## src/rtl/ili9341_pkg.sv

```systemverilog
// ILI9341 SPI write path: shared state type and constants.
// Optional macro ILI9341_SPI_CS_HOLD_EN is used by ili9341_spi_tx.
package ili9341_pkg;
  typedef enum logic [1:0] {
    IDLE,
    SHIFT,
    HOLD
  } spi_state_t;

  localparam logic DC_CMD  = 1'b0;
  localparam logic DC_DATA = 1'b1;
  localparam int SPI_DATA_WIDTH = 8;
endpackage

```

## src/rtl/ili9341_spi_tx_tick.sv

```systemverilog
// SCK half-period tick generator.
// Pulses every SCK_HALF cycles while enabled, clears when disabled.
module spi_sck_tick
  import ili9341_pkg::*;
#(
  parameter int SCK_HALF = 2
) (
  input  logic i_clk,
  input  logic rst,
  input  logic i_en,
  output logic o_tick
);
  localparam int CW = $clog2(SCK_HALF + 1);

  logic [CW-1:0] r_cnt;
  logic          w_tick;

  assign w_tick = i_en && (r_cnt == CW'(SCK_HALF - 1));
  assign o_tick = w_tick;

  always_ff @(posedge i_clk) begin
    if (rst || !i_en || w_tick)
      r_cnt <= '0;
    else
      r_cnt <= r_cnt + 1'b1;
  end
endmodule

```

## src/rtl/ili9341_spi_tx.sv

```systemverilog
// ILI9341 byte serializer, SPI mode 0, MSB first, write-only.
// Define ILI9341_SPI_CS_HOLD_EN to chain bytes without a CS gap.
module ili9341_spi_tx
  import ili9341_pkg::*;
#(
  parameter int DATA_WIDTH = SPI_DATA_WIDTH,
  parameter int SCK_HALF   = 2
) (
  input  logic                  i_clk,
  input  logic                  rst,
  input  logic [DATA_WIDTH-1:0] i_data,
  input  logic                  i_dc,
  input  logic                  i_valid,
  output logic                  o_ready,
  output logic                  o_sck,
  output logic                  o_mosi,
  output logic                  o_cs_n,
  output logic                  o_dc,
  output logic                  o_busy,
  output logic                  o_done
);
  localparam int EW = $clog2(2 * DATA_WIDTH + 1);
  localparam logic [EW-1:0] LAST_EDGE = EW'(2 * DATA_WIDTH);

  spi_state_t            r_state;
  spi_state_t            w_next;
  logic [DATA_WIDTH-1:0] r_shift;
  logic [EW-1:0]         r_edge;
  logic                  r_sck;
  logic                  r_mosi;
  logic                  r_cs_n;
  logic                  r_dc;
  logic                  r_done;
  logic                  w_en;
  logic                  w_tick;
  logic                  w_hold_end;
  logic                  w_last_fall;
  logic                  w_ready;
  logic                  w_accept;

  assign w_en = (r_state != IDLE);

  spi_sck_tick #(
    .SCK_HALF(SCK_HALF)
  ) u_tick (
    .i_clk (i_clk),
    .rst   (rst),
    .i_en  (w_en),
    .o_tick(w_tick)
  );

  assign w_hold_end  = (r_state == HOLD) && w_tick;
  assign w_last_fall = (r_state == SHIFT) && w_tick && r_sck
                       && (r_edge == LAST_EDGE - 1'b1);

`ifdef ILI9341_SPI_CS_HOLD_EN
  assign w_ready = ((r_state == IDLE) || w_hold_end) && !rst;
`else
  assign w_ready = (r_state == IDLE) && !rst;
`endif

  assign w_accept = i_valid && w_ready;

  always_ff @(posedge i_clk) begin
    if (rst)
      r_state <= IDLE;
    else
      r_state <= w_next;
  end

  always_comb begin
    w_next = r_state;
    unique case (r_state)
      IDLE:    if (w_accept) w_next = SHIFT;
      SHIFT:   if (w_last_fall) w_next = HOLD;
      HOLD:    if (w_hold_end) w_next = w_accept ? SHIFT : IDLE;
      default: w_next = IDLE;
    endcase
  end

  // A chained accept in the last HOLD cycle overrides the CS release.
  always_ff @(posedge i_clk) begin
    if (rst) begin
      r_shift <= '0;
      r_edge  <= '0;
      r_sck   <= 1'b0;
      r_mosi  <= 1'b0;
      r_cs_n  <= 1'b1;
      r_dc    <= 1'b0;
      r_done  <= 1'b0;
    end else begin
      r_done <= w_hold_end;
      if (w_hold_end)
        r_cs_n <= 1'b1;
      if (w_accept) begin
        r_shift <= i_data;
        r_dc    <= i_dc;
        r_mosi  <= i_data[DATA_WIDTH-1];
        r_cs_n  <= 1'b0;
        r_sck   <= 1'b0;
        r_edge  <= '0;
      end else if ((r_state == SHIFT) && w_tick) begin
        r_sck  <= ~r_sck;
        r_edge <= r_edge + 1'b1;
        if (r_sck && !w_last_fall) begin
          r_shift <= r_shift << 1;
          r_mosi  <= r_shift[DATA_WIDTH-2];
        end
      end
    end
  end

  assign o_ready = w_ready;
  assign o_sck   = r_sck;
  assign o_mosi  = r_mosi;
  assign o_cs_n  = r_cs_n;
  assign o_dc    = r_dc;
  assign o_busy  = ~r_cs_n;
  assign o_done  = r_done;
endmodule
```

## config.mk

```make
export PLATFORM = asap7
export DESIGN_NAME = ili9341_spi_tx
export DESIGN_NICKNAME = d
export VERILOG_FILES = /design/src/rtl/ili9341_pkg.sv /design/src/rtl/ili9341_spi_tx_tick.sv /design/src/rtl/ili9341_spi_tx.sv
export SDC_FILE = /design/constraint.sdc
export NUM_CORES = 1
export LEC_CHECK = 0
export BUFFER_PORTS_ARGS = -buffer_cell BUFx2_ASAP7_75t_R
export CORE_MARGIN = 1.2
export CORE_UTILIZATION = 55
export CORNER = WC
export CTS_BUF_LIST = BUFx16f_ASAP7_75t_R
export DETAILED_ROUTE_END_ITERATION = 16
export GPL_TIMING_DRIVEN = 0
export PLACE_DENSITY = 0.79
export SLEW_MARGIN = 5
export SYNTH_ARGS = -nofsm -noshare
export SYNTH_HDL_FRONTEND = slang
export SYNTH_HIERARCHICAL = 1
export SYNTH_MINIMUM_KEEP_SIZE = 0
export SYNTH_SLANG_ARGS = --single-unit
export TNS_END_PERCENT = 10
```

## constraint.sdc

```tcl
# times in ps, capacitances in fF
create_clock -name i_clk -period 890 [get_ports i_clk]
set_clock_uncertainty 20 [all_clocks]
set_input_delay 267 -clock i_clk [delete_from_list [all_inputs] [get_ports i_clk]]
set_output_delay 267 -clock i_clk [all_outputs]
set_load 5 [all_outputs]
```

# After elaboration in Yosys (flattened, before gate mapping)
# Cells that the tools add are included.
dict set report word_totals {
  regBits 21
  input_bits 12
  wordCells 54
}
dict set report classes {
  add_sub_neg 2
  eq_ne 7
  n_mux 13
  n_bitwise 2
  n_reduce_logical 21
}
# op n
set ops {}
lappend ops {{two-way mux 7 bit} 3}
lappend ops {{logical AND 1 bit} 8}
lappend ops {{nonzero test 2 bit} 4}
lappend ops {{two-way mux 1 bit} 6}
lappend ops {{two-way mux 2 bit} 3}
lappend ops {{inequality test 2 bit (second input constant)} 3}
lappend ops {{one-hot mux 2 bit (3 select lines)} 1}
lappend ops {{adder 5 x 1 -> 5 bit (second input constant)} 1}
lappend ops {{equality test 5 x 4 -> 1 bit (second input constant)} 1}
lappend ops {{equality test 2 x 1 -> 1 bit (second input constant)} 2}
lappend ops {{logical NOT 1 bit} 3}
lappend ops {{AND reduction 3 bit} 1}
lappend ops {{adder 2 x 1 -> 2 bit (second input constant)} 1}
lappend ops {{equality test 2 bit (second input constant)} 1}
lappend ops {{logical NOT 2 bit} 1}
lappend ops {{logical OR 1 bit} 2}
lappend ops {{NOT 1 bit} 2}
lappend ops {{AND reduction 2 bit} 1}
lappend ops {{OR reduction 2 bit} 1}

# Depth between registers and ports, before layout
dict set report depth {
  depth_word 10
  mapped_depth 8
  depth_no_buf 6
}

# Cells and area by module
# Netlist, hierarchy kept.
# mod n_inst cells_per_inst area_each_um2 seq_area_each_um2
set modules_own_cells {}
lappend modules_own_cells {ili9341_spi_tx 1 124 15.309 5.540}
lappend modules_own_cells {spi_sck_tick 1 8 1.021 0.583}

# Worst setup path after synthesis
# OpenSTA, ideal clock, no wires.
dict set report synth_path {
  path_kind {input to output}
  start {input port rst}
  end {output port o_ready}
  arrival_time_ps 397.9
  t_required_ps 603.0
  path_slack_ps 205.1
  stages 3
  path_cell_list {BUFx3 -> BUFx3 -> NOR2x1}
}
dict set report synth_between {
  elab_chain_len 2
}
# item line_no
set synth_rtl {}
lappend synth_rtl {{from (decl)} ili9341_spi_tx.sv:10} ;# input logic rst,
lappend synth_rtl {{logical NOT 1 bit} ili9341_spi_tx.sv:59} ;# assign w_ready = (r_state == IDLE) && !rst;
lappend synth_rtl {{logical AND 1 bit} ili9341_spi_tx.sv:59}
lappend synth_rtl {{to (decl)} ili9341_spi_tx.sv:14} ;# output logic o_ready,
# Every way passes these cells.

# Final worst setup path
# Ends and elaborated chain as after synthesis.

==> results.yml <==
global_route:
  grt_usage: 0.0643
  grt_first_pass_wirelength_um: 508
  grt_pass1_vias: 1194
  grt_max_degree: 13
  grt_remaining_overflow: 0
synthesis:
  synth-compound-area-share: 0.212
  async_reset_ff_frac: 0
  synth_top_flop_cell: "DFFHQNx1"
  synthSimpleGateAreaFrac: 0.266
  yosysSeqAreaShare: 0.375
  ys_warn_count: 33
  syn_inst: 132
  syn_nets: 144
  ys_seq_elements: 21
  synth_area_leader_cell: "DFFHQNx1"
  synth-xor-area-share: 0.0295
  yosys.area_share.adder: 0
  synth_top_area_share: 0.375
  syn_avg_cell_area_um2: 0.124
  yosysMostFrequentCell: "DFFHQNx1"
  synth_comb_area_leader: "simple AND/OR/NAND/NOR gates"
  synth_commonest_cells: "21 x DFFHQNx1, 19 x INVx1, 15 x OA211x2"
  synth_cell_types: 26
  synth.area.top_cells: "DFFHQNx1 38%, OA211x2 11%, NOR2x1 5.4%"
  syn_area_um2: 16.3
die:
  die_h_um: 7.85
  rows: 19
  die_width_um: 7.85
  die_area_um2: 61.6
  io_pins: 19
  start_util: 0.589
  coreArea_um2: 27.7
layout:
  fin_nets: 167
  register_area_um2: 6.12
  area_growth_pct: 21.0
  multi_input_area_um2: 8.28
  layout-drive-gt1-share: 0.468
  fillers: 153
  num_antenna_cells: 0
flow_run:
  maxCapViolCount: 0
sta:
  tightestPinTransition_ps: 122
  final_hold_viol_count: 0
  fin_crit_sh: 0.843
  fin_setup_tns_ps: 0
  setup_viol: 0
  slew_viol_final: 0
  finalCriticalPeriod_ps: 750
  slew-limit-headroom: 0.619
  max_freq_mhz: 1330
  rsz0062_at_grt: "false"
detailed_routing:
  dr.pass1.iters: 2
  drt-total-wl_um: 297
  drc: 0
  num_vias: 1251
  ant_nets: 0
  wl_per_cell_um: 1.55
  vias_per_cell: 6.52
  dr.first_iter.drc_count: 44
clocking:
  cts-root-buf: "BUFx16f"
  cts_num_sinks: 21
  clock_latency_ps: 50
  hold_buffers: 0
  cts.clk_slew.worst_paths_ps: 15
  htreeDepth: 1
  cts_tree: "done"
  cts_resized: 0
  clock_path_buffers: 2
  cts_setup_buffers: 0
  cts_buffers: 3
pwr:
  cellLeakagePower_nw: 270
  power_w: 0.0000585
  vdd_drop_max_mv: 2.00
  power_density_mw_per_mm2: 2960
min_path:
  hold_start: "u_tick/r_cnt[0]"
  holdPathEnd: "u_tick/r_cnt[0]"
  hold_path_depth: 1
  hold_class: "flip-flop to flip-flop"
status:
  status: "finished clean"
setup_path:
  end_kind: "primary output"
  worst-path-max-fanout: 10
  path_class: "input port to primary output"
  worst_ep_required_time_ps: 603
  rr_startpoint: "r_state[1]"
  reg2reg_to: "r_shift[6]"
  r2r_slack_ps: 351
  start_kind: "input port"
  arrival_ps: 463
  worst_r2r_path_depth: 8
place:
  gp_congestion: 0.468
  portBuffers: 18
  hpwl_um: 212
stage by stage:
step	std cells	hold slack, ps	util	worst slack, ps	cell area, um2
final	192	71.2	0.713	140	19.8
after global routing	192	75.2	0.713	129	19.8
after CTS	192	71.6	0.713	139	19.8
after detailed placement	188	70.5	0.677	139	18.7
after global placement	188	68.7	0.677	139	18.7
after floorplan	132	66.4	-	205	16.3
per-layer routing:
| metal | vias up | routed length, um | global-route usage |
|---|---|---|---|
| M1 | 502 | - | - |
| M2 | 667 | 117 | 0.152 |
| M3 | 67 | 140 | 0.114 |
| M4 | 15 | 25 | 0.0220 |
| M5 | 0 | 14 | 0.0297 |
| M6 | 0 | 0 | 0 |
| M7 | - | 0 | 0 |
cells in the final DEF (no fill, tap or decap), types with 4 or more instances in the layout:
| cell | netlist | routed |
|---|---|---|
| OR4x1 | 8 | 8 |
| DFFHQNx1 | 21 | 21 |
| NAND2x1 | 4 | 4 |
| AO21x1 | 5 | 5 |
| AO21x2 | 7 | 7 |
| AND2x2 | 5 | 5 |
| AND3x1 | 6 | 6 |
| AND4x2 | 5 | 5 |
| INVx1 | 19 | 20 |
| NOR2x1 | 10 | 10 |
| BUFx2 | 4 | 22 |
| OA211x2 | 15 | 15 |
power breakdown:
group          switching (W)  internal, W
Combinational     0.00000431   0.00000371
Sequential       0.000000495    0.0000232
Clock             0.00000815    0.0000184
critical path: stages:
cell	delay [ps]
BUFx2	24
BUFx3	40
BUFx3	54
NOR2x1	30
BUFx2	47
worst max-delay path by stage:
stage | end | startpoint
global placement | o_ready | rst
detailed placement | o_ready | rst
floorplan | o_ready | rst
global route | o_ready | rst
CTS | o_ready | rst
finish | o_ready | rst
final cells by class:
cell class / instances / share of cell area
multi-input cells: 80 / 0.419
flip-flops and latches: 21 / 0.310
repair buffers: 18 / 0.0664
well taps: 38 / 0.0561
inverters: 22 / 0.0517
clock buffers: 3 / 0.0487
plain buffers: 9 / 0.0458
clock inverters: 1 / 0.00221
logic make-up (layout without fill, tap and decap cells):
kind of cell | count (synthesis) | in the layout
buffers and inverters | 31 | 53
flip-flops | 21 | 21
XOR/XNOR | 3 | 3
AO/OA/AOI/OAI | 32 | 32
AND/OR/NAND/NOR | 45 | 45
registers in the layout, summed over array words and instances, names as in the netlist:
signal        flops
r_edge            5
u_tick/r_cnt      2
o_sck             1
r_state           2
o_dc              1
r_shift           7
o_cs_n            1
o_mosi            1
o_done            1
No activity file was read; power rests on OpenSTA's default activity.
